--- src/rtl/instruction_fetch_unit.sv ---
// -----------------------------------------------------------------------------
// instruction_fetch_unit
//
// Fetch-side controller for the 64-bit LEGv8 program counter. It steers the
// external counter through PS/pc_k, issues one word read at a time to
// instruction memory over a req/ack handshake, and queues each returned
// instruction, tagged with its PC, in a small FIFO that decode drains over a
// valid/ready handshake. Branch redirects reload the counter, flush the FIFO
// and discard any read already in flight.
//
// Parameters
//   ADDR_W  address / PC width
//   INSTR_W instruction width
//   DEPTH   FIFO entries (power of two, 2..16)
//
// Ports
//   clock        rising-edge clock
//   reset        asynchronous active-low reset
//   PC, PC4      current PC and PC+4 from the counter
//   PS, pc_k     counter select and operand (combinational)
//                00 hold, 01 PC+4, 10 pc_k, 11 PC4+pc_k
//   imem_req     read request, held with imem_addr until imem_ack
//   imem_addr    read address
//   imem_ack     read complete, imem_rdata valid this cycle
//   imem_rdata   read data
//   instr_valid  FIFO head valid
//   instr_ready  decode accepts the head
//   instr        head instruction (zero when empty)
//   instr_pc     PC of head instruction (zero when empty)
//   redirect     one-cycle branch redirect
//   redirect_abs 1: absolute target, 0: PC4-relative target
//   redirect_k   target or offset
//   fifo_count   FIFO occupancy
//   stall_count  cycles spent waiting on imem_ack, saturating
//                (only when FETCH_STALL_COUNT_EN is defined)
// -----------------------------------------------------------------------------
module instruction_fetch_unit #(
  parameter int ADDR_W  = 64,
  parameter int INSTR_W = 32,
  parameter int DEPTH   = 4
) (
  input  logic                     clock,
  input  logic                     reset,
  input  logic [ADDR_W-1:0]        PC,
  input  logic [ADDR_W-1:0]        PC4,
  output logic [1:0]               PS,
  output logic [ADDR_W-1:0]        pc_k,
  output logic                     imem_req,
  output logic [ADDR_W-1:0]        imem_addr,
  input  logic                     imem_ack,
  input  logic [INSTR_W-1:0]       imem_rdata,
  output logic                     instr_valid,
  input  logic                     instr_ready,
  output logic [INSTR_W-1:0]       instr,
  output logic [ADDR_W-1:0]        instr_pc,
  input  logic                     redirect,
  input  logic                     redirect_abs,
  input  logic [ADDR_W-1:0]        redirect_k,
  output logic [$clog2(DEPTH):0]   fifo_count
`ifdef FETCH_STALL_COUNT_EN
  ,
  output logic [15:0]              stall_count
`endif
);

  localparam int PTR_W = $clog2(DEPTH);
  localparam int CNT_W = PTR_W + 1;
  localparam logic [CNT_W-1:0] DEPTH_C = CNT_W'(DEPTH);

  localparam logic [1:0] PS_HOLD = 2'b00;
  localparam logic [1:0] PS_INC  = 2'b01;
  localparam logic [1:0] PS_ABS  = 2'b10;
  localparam logic [1:0] PS_REL  = 2'b11;

  // FETCH: no read pending. WAIT: read pending, response kept.
  // DRAIN: read pending, response belongs to a squashed path and is dropped.
  typedef enum logic [1:0] {
    S_FETCH = 2'd0,
    S_WAIT  = 2'd1,
    S_DRAIN = 2'd2
  } state_t;

  state_t              state, state_next;
  logic                req_next;
  logic [ADDR_W-1:0]   addr_next;
  logic                push, pop, flush;
  logic [CNT_W-1:0]    count_next;

  logic [INSTR_W-1:0]  instr_mem [DEPTH];
  logic [ADDR_W-1:0]   pc_mem    [DEPTH];
  logic [PTR_W-1:0]    wr_ptr, rd_ptr;

  // ---------------------------------------------------------------------------
  // Next-state, counter control and FIFO strobes
  // ---------------------------------------------------------------------------
  // NOTE: every signal driven here gets a default first, so no path leaves a
  // value unassigned and no latch is inferred.
  always_comb begin
    state_next = state;
    req_next   = imem_req;
    addr_next  = imem_addr;
    PS         = PS_HOLD;
    pc_k       = '0;
    push       = 1'b0;
    pop        = 1'b0;
    flush      = 1'b0;
    count_next = fifo_count;

    // While reset is held the counter must see hold, whatever ack/redirect do.
    if (reset) begin
      flush = redirect;
      push  = (state == S_WAIT) && imem_ack && !redirect;
      pop   = instr_valid && instr_ready && !redirect;

      if (redirect) begin
        PS         = redirect_abs ? PS_ABS : PS_REL;
        pc_k       = redirect_k;
        count_next = '0;
      end else begin
        count_next = fifo_count + CNT_W'(push) - CNT_W'(pop);
      end

      // A launch only happens when the slot is guaranteed after this edge,
      // so the single outstanding read always has room to land.
      unique case (state)
        S_FETCH: begin
          // After a redirect the counter loads at this edge; launch from the
          // new PC on the next one.
          if (!redirect && count_next < DEPTH_C) begin
            req_next   = 1'b1;
            addr_next  = PC;
            state_next = S_WAIT;
          end
        end
        S_WAIT: begin
          if (imem_ack) begin
            if (redirect) begin
              req_next   = 1'b0;
              state_next = S_FETCH;
            end else begin
              PS = PS_INC;
              // The counter advances at this same edge, so the next word is
              // at PC4, not the PC seen this cycle.
              if (count_next < DEPTH_C) begin
                req_next  = 1'b1;
                addr_next = PC4;
              end else begin
                req_next   = 1'b0;
                state_next = S_FETCH;
              end
            end
          end else if (redirect) begin
            // The request stays up; its response will be thrown away.
            state_next = S_DRAIN;
          end
        end
        S_DRAIN: begin
          if (imem_ack) begin
            req_next   = 1'b0;
            state_next = S_FETCH;
          end
        end
        default: state_next = S_FETCH;
      endcase
    end
  end

  // ---------------------------------------------------------------------------
  // State and request registers
  // ---------------------------------------------------------------------------
  // NOTE: sequential state uses non-blocking assignments so every flop samples
  // the pre-edge values, independent of block evaluation order.
  always_ff @(posedge clock or negedge reset) begin
    if (!reset) begin
      state     <= S_FETCH;
      imem_req  <= 1'b0;
      imem_addr <= '0;
    end else begin
      state     <= state_next;
      imem_req  <= req_next;
      imem_addr <= addr_next;
    end
  end

  // ---------------------------------------------------------------------------
  // FIFO pointers and occupancy
  // ---------------------------------------------------------------------------
  always_ff @(posedge clock or negedge reset) begin
    if (!reset) begin
      wr_ptr     <= '0;
      rd_ptr     <= '0;
      fifo_count <= '0;
    end else begin
      fifo_count <= count_next;
      if (flush) begin
        wr_ptr <= '0;
        rd_ptr <= '0;
      end else begin
        // DEPTH is a power of two, so natural overflow wraps modulo DEPTH.
        if (push) wr_ptr <= wr_ptr + 1'b1;
        if (pop)  rd_ptr <= rd_ptr + 1'b1;
      end
    end
  end

  // NOTE: the storage array has no reset; occupancy decides what is valid and
  // the head outputs are forced to zero when the FIFO is empty.
  always_ff @(posedge clock) begin
    if (push) begin
      instr_mem[wr_ptr] <= imem_rdata;
      pc_mem[wr_ptr]    <= PC;
    end
  end

  assign instr_valid = (fifo_count != '0);
  assign instr       = instr_valid ? instr_mem[rd_ptr] : '0;
  assign instr_pc    = instr_valid ? pc_mem[rd_ptr]    : '0;

`ifdef FETCH_STALL_COUNT_EN
  // Memory-latency profiling: cycles with a request up and no response.
  always_ff @(posedge clock or negedge reset) begin
    if (!reset) begin
      stall_count <= '0;
    end else if (imem_req && !imem_ack && stall_count != 16'hFFFF) begin
      stall_count <= stall_count + 16'd1;
    end
  end
`endif

endmodule

--- config.mk ---
export PLATFORM = asap7
export DESIGN_NAME = instruction_fetch_unit
export DESIGN_NICKNAME = d
export VERILOG_FILES = /design/src/rtl/instruction_fetch_unit.sv
export SDC_FILE = /design/constraint.sdc
export NUM_CORES = 1
export LEC_CHECK = 0
export ABC_CLOCK_PERIOD_IN_PS = 740
export BUFFER_PORTS_ARGS = -buffer_cell BUFx2_ASAP7_75t_R
export CAP_MARGIN = 10
export CORE_UTILIZATION = 25
export CORNER = TC
export CTS_CLUSTER_DIAMETER = 30
export DETAILED_ROUTE_END_ITERATION = 6
export PLACE_DENSITY = 0.53
export SLEW_MARGIN = 20
export SYNTH_ARGS = -nofsm -noshare
export SYNTH_HDL_FRONTEND = slang
export SYNTH_SLANG_ARGS = --single-unit
--- constraint.sdc ---
# times in ps, capacitances in fF
create_clock -name clock -period 740 [get_ports clock]
set_input_delay 74 -clock clock [delete_from_list [all_inputs] [get_ports clock]]
set_output_delay 74 -clock clock [all_outputs]
set_load 1 [all_outputs]
Yosys cells after proc, flatten, opt, wreduce, memory -nomap -nowiden --
Memory sizes are Yosys's and may differ from the RTL's. Cells that the tools add are included.
Cells by class: multiplexer cells 39, magnitude comparators 1, div/mod/pow operators 0, $mul 0, add/sub/neg operators 4, bitwise operators 0, equal/unequal tests 9, shift operators 0, reductions and logical operators 15
Operators with widths (number):
- $mux 64 | 7
- $pmux 64 s2 | 1
- $mux 32 | 1
- $mux 2 | 15
- $mux 1 | 11
- $reduce_and 5->1 | 2
- $ne 2x2->1 const B | 4
- $mux 3 | 2
- $ne 3x3->1 const B | 2
- $pmux 2 s3 | 1
- $reduce_and 6->1 | 1
- $reduce_bool 2->1 | 3
- $reduce_bool 3->1 | 2
- $logic_and 1x1->1 | 5
- $add 2x1->2 const B | 2
- $add 3x1->3 | 1
- $lt 3x3->1 const B | 1
- $pmux 1 s3 | 1
- $sub 3x1->3 | 1
- $eq 2x1->1 const B | 1
- $eq 2x2->1 const B | 1
- $logic_not 2->1 | 1
- $ne 2x1->1 const B | 1
- $logic_not 1->1 | 1
Word-level totals: latch bits 0, memory bits (read-only) 0, bits in registers 74, memories kept 2, bits in writable memories 384
Memory list:
- pc_mem | depth 4, width 64, rd ports 1, clocked after memory_dff 0, write ports 1, RTL line 90 | logic [ADDR_W-1:0] pc_mem [DEPTH];
- instr_mem | depth 4, width 32, rd ports 1, clocked after memory_dff 0, write ports 1, RTL line 89 | logic [INSTR_W-1:0] instr_mem [DEPTH];

Longest topological paths before layout --
Gate-level depths: netlist of the first run.
depth in word-level cells 12, mapped depth 12, mapped depth without buffers 9

Least setup slack after synthesis of the first run --
Ideal clock, no wire load.
kind reg2reg, start point register state[0], end point register imem_addr[23], slack 256.0 ps, path buffers 4, setup time 28.5 ps, stages on the path, launching flop included 13, arrival 455.5 ps, cell sequence DFFASRHQNx1 INVx1 NAND2x1 BUFx2 BUFx2 OA211x2 FAx1 XNOR2x1 XNOR2x2 OA211x2 BUFx6f BUFx4f OAI22x1
On the way: cells in the longest elaborated chain, start to end 11
Ends and longest elaborated chain:
- from (decl) | RTL line 83 | state_t state, state_next;
- from (signal assigned) | RTL line 179 | state <= state_next;
- $eq 2x1->1 | RTL line 112, 125
- $logic_and 1x1->1 (2 in a row) | RTL line 112 | push = (state == S_WAIT) && imem_ack && !redirect;
- $add 3x1->3 | RTL line 120 | count_next = fifo_count + CNT_W'(push) - CNT_W'(pop);
- $sub 3x1->3 | RTL line 120
- $mux 3 | RTL line 115 | if (redirect) begin
- $mux 3 | RTL line 110 | if (reset) begin
- $lt 3x3->1 | RTL line 129, 144
- $logic_and 1x1->1 | RTL line 129 | if (!redirect && count_next < DEPTH_C) begin
- $ne 2x2->1 (no line)
- $reduce_and 6->1 (no line)
- to (signal assigned) | RTL line 181 | imem_addr <= addr_next;
- to (decl) | RTL line 49 | output logic [ADDR_W-1:0] imem_addr,
Several ways; a longest one is shown, not always the timed one. The select of a mux whose other input is x is not followed. A chain may end at the register's enable or synchronous reset.

Worst setup path in the final report of the first run --
start point register fifo_count[2], end point register imem_addr[23]
On the way: cells in the longest elaborated chain, start to end 10
Ends and longest elaborated chain:
- from (decl) | RTL line 59 | output logic [$clog2(DEPTH):0] fifo_count
- from (signal assigned) | RTL line 194 | fifo_count <= count_next;
- parallel branches: the longest is 3 deep, another holds $add 3x1->3
- $sub 3x1->3 * | RTL line 120
- $mux 3 * | RTL line 115
- $mux 3 * | RTL line 110
- $lt 3x3->1 * | RTL line 129, 144
- $logic_and 1x1->1 | RTL line 129
- $ne 2x2->1 (no line)
- $reduce_and 6->1 (no line) *
Mark *: on every way between the ends. The select of a mux whose other input is x is not followed.

==> metrics.cfg, run 1 <==
[min_path]
hold_depth = 3
hp-class = in2reg
hp-start = PC[47]
min_to = imem_addr[47]

[synthesis]
ys_ff_latch = 458
synthTopCellsByCount = INVx1, DFFHQNx1, AO21x2
synth.distinct_cells = 39
yosysTopAreaCellShare = 0.331
yosysWarnings = 1
synth_area_leaders = DFFHQNx1, DFFASRHQNx1, OA211x2, AO21x2, INVx1
ys.flop_type = DFFHQNx1
ys_seq_area_frac = 0.413
syn_area_per_cell_um2 = 0.126
syn_inst = 2685
synth-async-reset-ratio = 0.162
synth_area_um2 = 339
synth_top_area_cell = DFFHQNx1
synth_most_common_cell = INVx1

[pwr]
peakVddDrop_mv = 2.44
power_w = 0.00316
p_leak_nw = 374
power_density_mw_per_mm2 = 7960

[timing]
setup_tns_ps = 0
fmax_ghz = 1.65
worst_hold_slack_ps = 7.25
rsz0062_at_grt = false
slew_headroom = 0.338
report.final.hold_viol_count = 0
finalCriticalPeriod_ps = 607
drv_slew = 0
finalSetupViolCount = 0
min_period_over_period = 0.821
skew_ps = 12.8
worst_pin_slew_ps = 212

[cts]
clk_path_buf_depth = 3
cts.sinks = 458
clkLatencyLatePin_ps = 105
h-tree-depth = 1
cts_tree = done
cts_inserted_buffers = 28
cts.clk_slew.worst_paths_ps = 18
root_buffer = BUFx8

[setup_path]
crit_type = reg2reg
cp_cell_sequence = NAND3x1 > AND2x2 > XOR2x2 > NAND2x1 > FAx1 > XNOR2x1 > XNOR2x2 > OA211x2 > BUFx6f > OAI22x1
cp_data_required_time_ps = 817
path_depth = 10
crit_buf_inv = 1
r2r_cells = 10
regToRegSetupSlack_ps = 133
end_kind = register
worstPathArrival_ps = 684
critical_path.max_stage_delay_ps = 88
start_kind = register
reg2reg_to = imem_addr[23]
crit_family = simple AND/OR/NAND/NOR gates
cp_slowest_cell = NAND3x1
r2r-start = fifo_count[2]
crit_fanout = 30

[detailed_routing]
drt_iter0_drc = 539
avgViaCountPerCell = 7.51
drc = 0
postRouteAntennaNets = 0
dr.pass1.iters = 5
wirelength_um = 10600
drt-wirelength-per-cell_um = 2.94
m2Wirelength_um = 4420
wl_m4_um = 797
routed-wl-m3_um = 4970
vias = 27000

[run]
cap_violations = 0

[place]
dpl-instance-area_um2 = 367
dp_cells = 3335
place_hpwl_um = 6330
routabilityCongestion = 0.553
io_buffer_count = 460

[layout]
nNetsFinal = 3461
final_cell_area_um2 = 398
diodes = 0
fin_cells = 3593
area_delta_synth_final_pct = 17.4
drive_above_1_share = 0.423
fillCellCount = 6234

[die]
die_h_um = 38.8
start_util = 0.251
rows = 136
die_x_um = 38.8
core_area_mm2 = 0.00135
dieArea_mm2 = 0.00151
pin_count = 461

[global_route]
grt_use_total = 0.0802
grt_use_m2 = 0.192
m3_usage = 0.161
grt_pass1_wl_um = 15100
busiest_layer = M2
first_global_vias = 24000
grt_overflow = 0
grt_max_degree = 125
gr-usage-m4 = 0.0199

[status]
outcome = completed

[flip-flops by register name, indices dropped and copies added, names as in the netlist]
register,flops
pc_mem,256
imem_addr,64
imem_req,1
instr_mem,128
rd_ptr,2
state,2
wr_ptr,2
fifo_count,3
[report_power, final]
group          total, W  internal, W  switching, W
clock network  0.000647     0.000359      0.000288
registers       0.00123      0.00109      0.000145
logic           0.00128     0.000647      0.000637
total           0.00316      0.00209       0.00107
[final cells by class]
cell class | instances | area, um2 | share of cell area
clock buffers | 44 | 12.3 | 0.0311
clock inverters | 8 | 1.15 | 0.00290
inverters | 463 | 20.3 | 0.0511
multi-input cells | 1497 | 154 | 0.388
flip-flops and latches | 458 | 140 | 0.352
well taps | 341 | 9.94 | 0.0250
tie cells | 74 | 3.24 | 0.00814
repair buffers | 708 | 56.1 | 0.141
[cell families (layout without fill, tap and decap cells)]
kind of cell / Yosys count / count (layout) / synth area share
xor+xnor: 4 / 4 / 0.00194
simple gates: 671 / 671 / 0.184
fa+ha+maj: 1 / 1 / 0.000602
other cells: 1 / 74 / 0.000129
compound gates: 821 / 821 / 0.269
flops: 458 / 458 / 0.413
buf+inv: 729 / 1223 / 0.131
[worst max path at each step]
stage | to | startpoint
2_1_floorplan | imem_addr[23] | state[0]
3_3_place_gp | imem_addr[19] | fifo_count[2]
3_5_place_dp | imem_addr[19] | fifo_count[2]
4_1_cts | imem_addr[18] | fifo_count[2]
5_1_grt | imem_addr[26] | fifo_count[2]
6_report | imem_addr[23] | fifo_count[2]
[timing repair]
action	CTS	global route
setup buffers	0	0
endpoints found under the setup margin	0	0
resized for setup	0	0
hold endpoints to repair	124	2
hold buffers	198	2
[worst min-delay path, cell delays in order]
cell and delay (ps):
BUFx2 20, AOI22x1 17, OAI22x1 11
[through the flow]
step / setup WS (ps) / util
floorplan: 256 / -
global placement: 173 / 0.271
detailed placement: 170 / 0.272
CTS: 147 / 0.293
global route: 110 / 0.294
finish: 133 / 0.294
[metal layers]
metal  vias up  share of wire
M7           -              0
M3        1465           0.47
M2       15000           0.42
M4         362          0.075
M6           0              0
M5           6          0.036
M1       10200              -
[layout by cell type (no fill, tap or decap), types with 27 or more instances in the layout]
cell type / n
BUFx16f: 27
OR3x1: 96
AO21x2: 209
OA21x2: 193
BUFx2: 662
AND4x1: 193
AO21x1: 87
AND3x1: 169
DFFASRHQNx1: 74
OA211x2: 195
DFFHQNx1: 384
NAND2x1: 197
OAI22x1: 64
AOI22x1: 64
TIEHIx1: 74
INVx1: 460
No activity file was read; power rests on OpenSTA's default activity.
==> inputs of run 2 (changes only) <==
--- a/config.mk
+++ b/config.mk
@@ -5,7 +5,8 @@
 export SDC_FILE = /design/constraint.sdc
 export NUM_CORES = 1
 export LEC_CHECK = 0
-export ABC_CLOCK_PERIOD_IN_PS = 740
+export ABC_AREA = 1
+export ABC_CLOCK_PERIOD_IN_PS = 580
 export BUFFER_PORTS_ARGS = -buffer_cell BUFx2_ASAP7_75t_R
 export CAP_MARGIN = 10
 export CORE_UTILIZATION = 25
==> constraint.sdc (replaced) <==
# times in ps, capacitances in fF
create_clock -name clock -period 580 [get_ports clock]
set_input_delay 58 -clock clock [delete_from_list [all_inputs] [get_ports clock]]
set_output_delay 58 -clock clock [all_outputs]
set_load 1 [all_outputs]
==> metrics.cfg, run 2 <==
[status]
outcome = completed

[cts]
cts_setup_buffers = 0
cts.clk_slew.worst_paths_ps = 18
cts_inserted_buffers = 28
h-tree-depth = 1
clk_path_buf_depth = 3
cts.sinks = 458
clkLatencyLatePin_ps = 110
cts_tree = done
root_buffer = BUFx8

[die]
die_h_um = 37.6
rows = 131
start_util = 0.252
core_area_mm2 = 0.00125
dieArea_mm2 = 0.00141
die_x_um = 37.6
pin_count = 461

[setup_path]
cp_slowest_cell = DFFASRHQNx1
start_kind = register
crit_fanout = 40
worstPathArrival_ps = 613
crit_type = reg2reg
cp_data_required_time_ps = 655
crit_family = simple AND/OR/NAND/NOR gates
cp_cell_sequence = NAND2x1 > NOR2x1 > NOR2x1 > XOR2x2 > NAND3x1 > FAx1 > INVx1 > NAND2x1 > AOI21x1 > NAND3x1 > BUFx6f > BUFx6f > NOR2x1 > AOI21x1
crit_top_cell = NOR2x1
critical_path.max_stage_delay_ps = 82
crit_buf_inv = 3
end_kind = register

[timing]
finalSetupViolCount = 0
report.final.hold_viol_count = 0
skew_ps = 17.2
worst_pin_slew_ps = 236
fmax_ghz = 1.86
setup_tns_ps = 0
rsz0062_at_grt = false
min_period_over_period = 0.928
slew_headroom = 0.264
finalCriticalPeriod_ps = 538
drv_slew = 0

[layout]
drive_above_1_share = 0.403
top_regs = pc_mem x256, instr_mem x128, imem_addr x64
diodes = 0
nNetsFinal = 3301
fin_cells = 3420
largest_reg_flops = 256
final_cell_mix = BUFx2, AO21x1, NAND2x1, OA21x2, DFFHQNx1
final_common_cell = BUFx2
area_delta_synth_final_pct = 22.1
regMostFlops = pc_mem

[global_route]
busiest_layer = M2
grt_max_degree = 105
first_global_vias = 22100
m3_usage = 0.139
grt_use_total = 0.0731
grt_use_m2 = 0.186
gr-usage-m4 = 0.0188
grt_overflow = 0
grt_pass1_wl_um = 13000

[detailed_routing]
postRouteAntennaNets = 0
wirelength_um = 8970
dr.pass1.iters = 4
avgViaCountPerCell = 7.15
drc = 0
drt-wirelength-per-cell_um = 2.62
vias = 24500
drt_iter0_drc = 344

[synthesis]
syn_inst = 2388
synth.distinct_cells = 28
ys_ff_latch = 458
ys.flop_type = DFFHQNx1
synth_area_leaders = DFFHQNx1, AO21x1, OA21x2, NAND2x1, DFFASRHQNx1
synth-async-reset-ratio = 0.162
synthTopCellsByCount = AO21x1, NAND2x1, OA21x2
synth_most_common_cell = AO21x1
yosysTopAreaCellShare = 0.354
synth_top_area_cell = DFFHQNx1
ys_seq_area_frac = 0.443
synth_area_um2 = 316
syn_area_per_cell_um2 = 0.132
yosysWarnings = 1

[place]
io_buffer_count = 460
place_hpwl_um = 5950
routabilityCongestion = 0.549
dp_cells = 3109

[pwr]
combPwrFrac = 0.475
p_sw_frac = 0.355
power_density_mw_per_mm2 = 12700
p_leak_nw = 346
p_seq_frac = 0.360
p_sw_w = 0.00174
clockPowerShare = 0.165
peakVddDrop_mv = 4.14
power_w = 0.00489
internal-power_w = 0.00316

[min_path]
hp-class = in2reg

[run]
cap_violations = 0

## run 2: logic make-up after synthesis
group / count (synthesis) / share of synthesized area
AO/OA/AOI/OAI: 1015 / 0.315
XOR/XNOR: 3 / 0.00152
adder cells (fa/ha/maj): 1 / 0.000646
buffers and inverters: 296 / 0.0672
flip-flops: 458 / 0.443
other: 1 / 0.000138
AND/OR/NAND/NOR: 614 / 0.172
## run 2: what timing repair did
| action | CTS | global route |
|---|---|---|
| gates resized for setup | 2 | 0 |
| hold buffers | 250 | 7 |
| endpoints found under the setup margin | 8 | 0 |
| endpoints found under the hold margin | 465 | 23 |
## run 2: worst paths after layout
check	slack (ps)	cells after the start	to	startpoint
max	42	14	imem_addr[50]	fifo_count[2]
min	8	3	pc_mem[1][57]	PC[57]
max reg2reg	42	14	imem_addr[50]	fifo_count[2]
min reg2reg	57	1	imem_addr[27]	imem_addr[27]
max in group asynchronous	434	6	imem_addr[28]	reset
min in group asynchronous	9	4	imem_addr[1]	reset
## run 2: layout make-up
cell class                 instances  area (um2)
clock buffer                      43        12.0
timing repair buffer             790        61.1
clock inverter                     9        1.27
inverter                          85        3.82
fill                            5840         869
tie                               74        3.24
tap                              328        9.56
multi-input combinational       1633         155
sequential                       458         140
## run 2: layer usage
metal | wire length (um) | share of wire
M2 | 3940 | 0.44
M3 | 3990 | 0.44
M4 | 686 | 0.077
M5 | 351 | 0.039
M6 | 0 | 0
M7 | 0 | 0
## run 2: tightest hold or removal path, delay by kind of cell
kind | cells | cell delay [ps]
compound gates | 1 | 25
buf+inv | 2 | 40
## run 2: per-stage QoR
stage	worst slack, ps	utilization	instance area (um2)	hold WS [ps]
after floorplan	131	-	319	36.8
after global placement	65.3	0.281	353	58.1
after detailed placement	61.1	0.281	353	57.8
after CTS	6.63	0.306	384	0.0335
after global routing	19.1	0.307	386	0.280
final	42.0	0.307	386	7.65
## run 2: power groups by stage
| stage | clock network [W] | logic (W) | registers (W) |
|---|---|---|---|
| finish | 0.000809 | 0.00232 | 0.00176 |
| global route | 0.000850 | 0.00246 | 0.00178 |
| CTS | 0.000822 | 0.00235 | 0.00176 |
| detailed placement | 0 | 0.00231 | 0.00179 |
| global placement | 0 | 0.00231 | 0.00180 |
| floorplan | 0 | 0.00173 | 0.00176 |
==> inputs of run 3 (changes only) <==
--- a/config.mk
+++ b/config.mk
@@ -5,7 +5,6 @@
 export SDC_FILE = /design/constraint.sdc
 export NUM_CORES = 1
 export LEC_CHECK = 0
-export ABC_AREA = 1
 export ABC_CLOCK_PERIOD_IN_PS = 580
 export BUFFER_PORTS_ARGS = -buffer_cell BUFx2_ASAP7_75t_R
 export CAP_MARGIN = 10
==> metrics.cfg, run 3 (same netlist as run 1, synthesis figures left out) <==
[run]
cap_violations = 0

[die]
core_area_mm2 = 0.00135
die_x_um = 38.8
start_util = 0.251
die_h_um = 38.8
pin_count = 461
rows = 136
dieArea_mm2 = 0.00151

[pwr]
p_sw_frac = 0.340
peakVddDrop_mv = 4.54
power_w = 0.00411
p_leak_nw = 385
internal-power_w = 0.00271
power_density_mw_per_mm2 = 10000
p_seq_frac = 0.383
p_sw_w = 0.00140
combPwrFrac = 0.423
clockPowerShare = 0.194

[layout]
fillCellCount = 6224
area_delta_synth_final_pct = 21.1
regMostFlops = pc_mem
final_cell_area_um2 = 410
final_cell_mix = BUFx2, INVx1, DFFHQNx1, AO21x2, NAND2x1
drive_above_1_share = 0.453
diodes = 0
top_regs = pc_mem x256, instr_mem x128, imem_addr x64
final_common_cell = BUFx2
nNetsFinal = 3642
largest_reg_flops = 256

[global_route]
grt_pass1_wl_um = 15500
grt_use_total = 0.0822
grt_overflow = 0
first_global_vias = 24800
grt_max_degree = 149

[place]
place_hpwl_um = 6570
dpl_worst_slack_ps = 89.3
dpl-instance-area_um2 = 368
io_buffer_count = 460
routabilityCongestion = 0.552

[detailed_routing]
vias = 28100
postRouteAntennaNets = 0
m2Wirelength_um = 4630
dr.pass1.iters = 4
avgViaCountPerCell = 7.43
drt_iter0_drc = 553
drt-wirelength-per-cell_um = 2.86
routed-wl-m3_um = 4950
wirelength_um = 10800
wl_m4_um = 849
drc = 0

[min_path]
min_to = imem_addr[63]
hp-class = in2reg
hp-start = PC[63]
hold_depth = 3

[timing]
setup_tns_ps = 0
report.final.hold_viol_count = 0
worst_pin_slew_ps = 321
worst_hold_slack_ps = 6.01
finalSetupViolCount = 0
slew_headroom = -0.00337
finalCriticalPeriod_ps = 551
fmax_ghz = 1.81
drv_slew = 8
skew_ps = 14.5
rsz0062_at_grt = false
min_period_over_period = 0.950
setup_ws_ps = 28.8

[setup_path]
end_kind = output pin
crit_fanout = 87
cp_data_required_time_ps = 522
worstPathArrival_ps = 493
cp_slowest_cell = DFFASRHQNx1
r2r-start = state[0]
start_kind = register
crit_type = reg2out
cp_cell_sequence = BUFx6f > NAND2x1 > OA211x2 > OA21x2 > BUFx2
regToRegSetupSlack_ps = 48
critical_path.max_stage_delay_ps = 106
r2r_cells = 11
reg2reg_to = imem_addr[46]

[cts]
cts_setup_buffers = 0
cts.sinks = 458
clkLatencyLatePin_ps = 106
cts_inserted_buffers = 28
root_buffer = BUFx8
cts_tree = done
cts.clk_slew.worst_paths_ps = 18
h-tree-depth = 1
cts-resized-gates = 0
clk_path_buf_depth = 3
ctsHoldBuffers = 366

[status]
violations = slew limit
outcome = finished with violations

## run 3: how the worst max path moves through the flow
stage,start,endpoint,slack (ps),cells past startpoint
6_report,rd_ptr[1],instr[17],29,5
5_1_grt,state[0],imem_addr[46],33,11
4_1_cts,state[0],imem_addr[46],57,11
3_5_place_dp,state[0],imem_addr[62],89,10
3_3_place_gp,state[0],imem_addr[1],93,10
2_1_floorplan,state[0],imem_addr[23],96,12
## run 3: power groups by stage
stage / sequential [W] / clock, W / combinational [W]
CTS: 0.00158 / 0.000803 / 0.00173
finish: 0.00158 / 0.000796 / 0.00174
global placement: 0.00161 / 0 / 0.00157
detailed placement: 0.00161 / 0 / 0.00157
floorplan: 0.00158 / 0 / 0.00119
global route: 0.00159 / 0.000832 / 0.00184
## run 3: routing by layer
layer	up-vias	track usage	part of all wire
M7	-	0	0
M6	0	0	0
M5	0	0.0182	0.034
M4	340	0.0174	0.079
M3	1552	0.158	0.46
M2	15600	0.207	0.43
M1	10500	-	-
## run 3: critical path: cells and delay by family (launching register included)
| kind | cells | cell delay (ps) |
|---|---|---|
| AOI/OAI and AO/OA | 2 | 60 |
| DFF | 1 | 106 |
| and+or+nand+nor | 1 | 53 |
| buffers and inverters | 2 | 71 |
## run 3: final cells by class
class / instances / area [um2] / area share
timing repair buffer: 889 / 69.5 / 0.169
inverter: 463 / 20.3 / 0.0496
clock buffer: 43 / 11.6 / 0.0282
tap: 341 / 9.94 / 0.0242
tie: 74 / 3.24 / 0.00789
sequential: 458 / 140 / 0.341
clock inverter: 9 / 1.31 / 0.00320
multi-input combinational: 1497 / 154 / 0.376
## run 3: per-stage QoR
step                       util  std cells
after global routing      0.304       3774
after floorplan               -       2758
after detailed placement  0.273       3349
final                     0.304       3774
after global placement    0.273       3349
after CTS                 0.302       3767
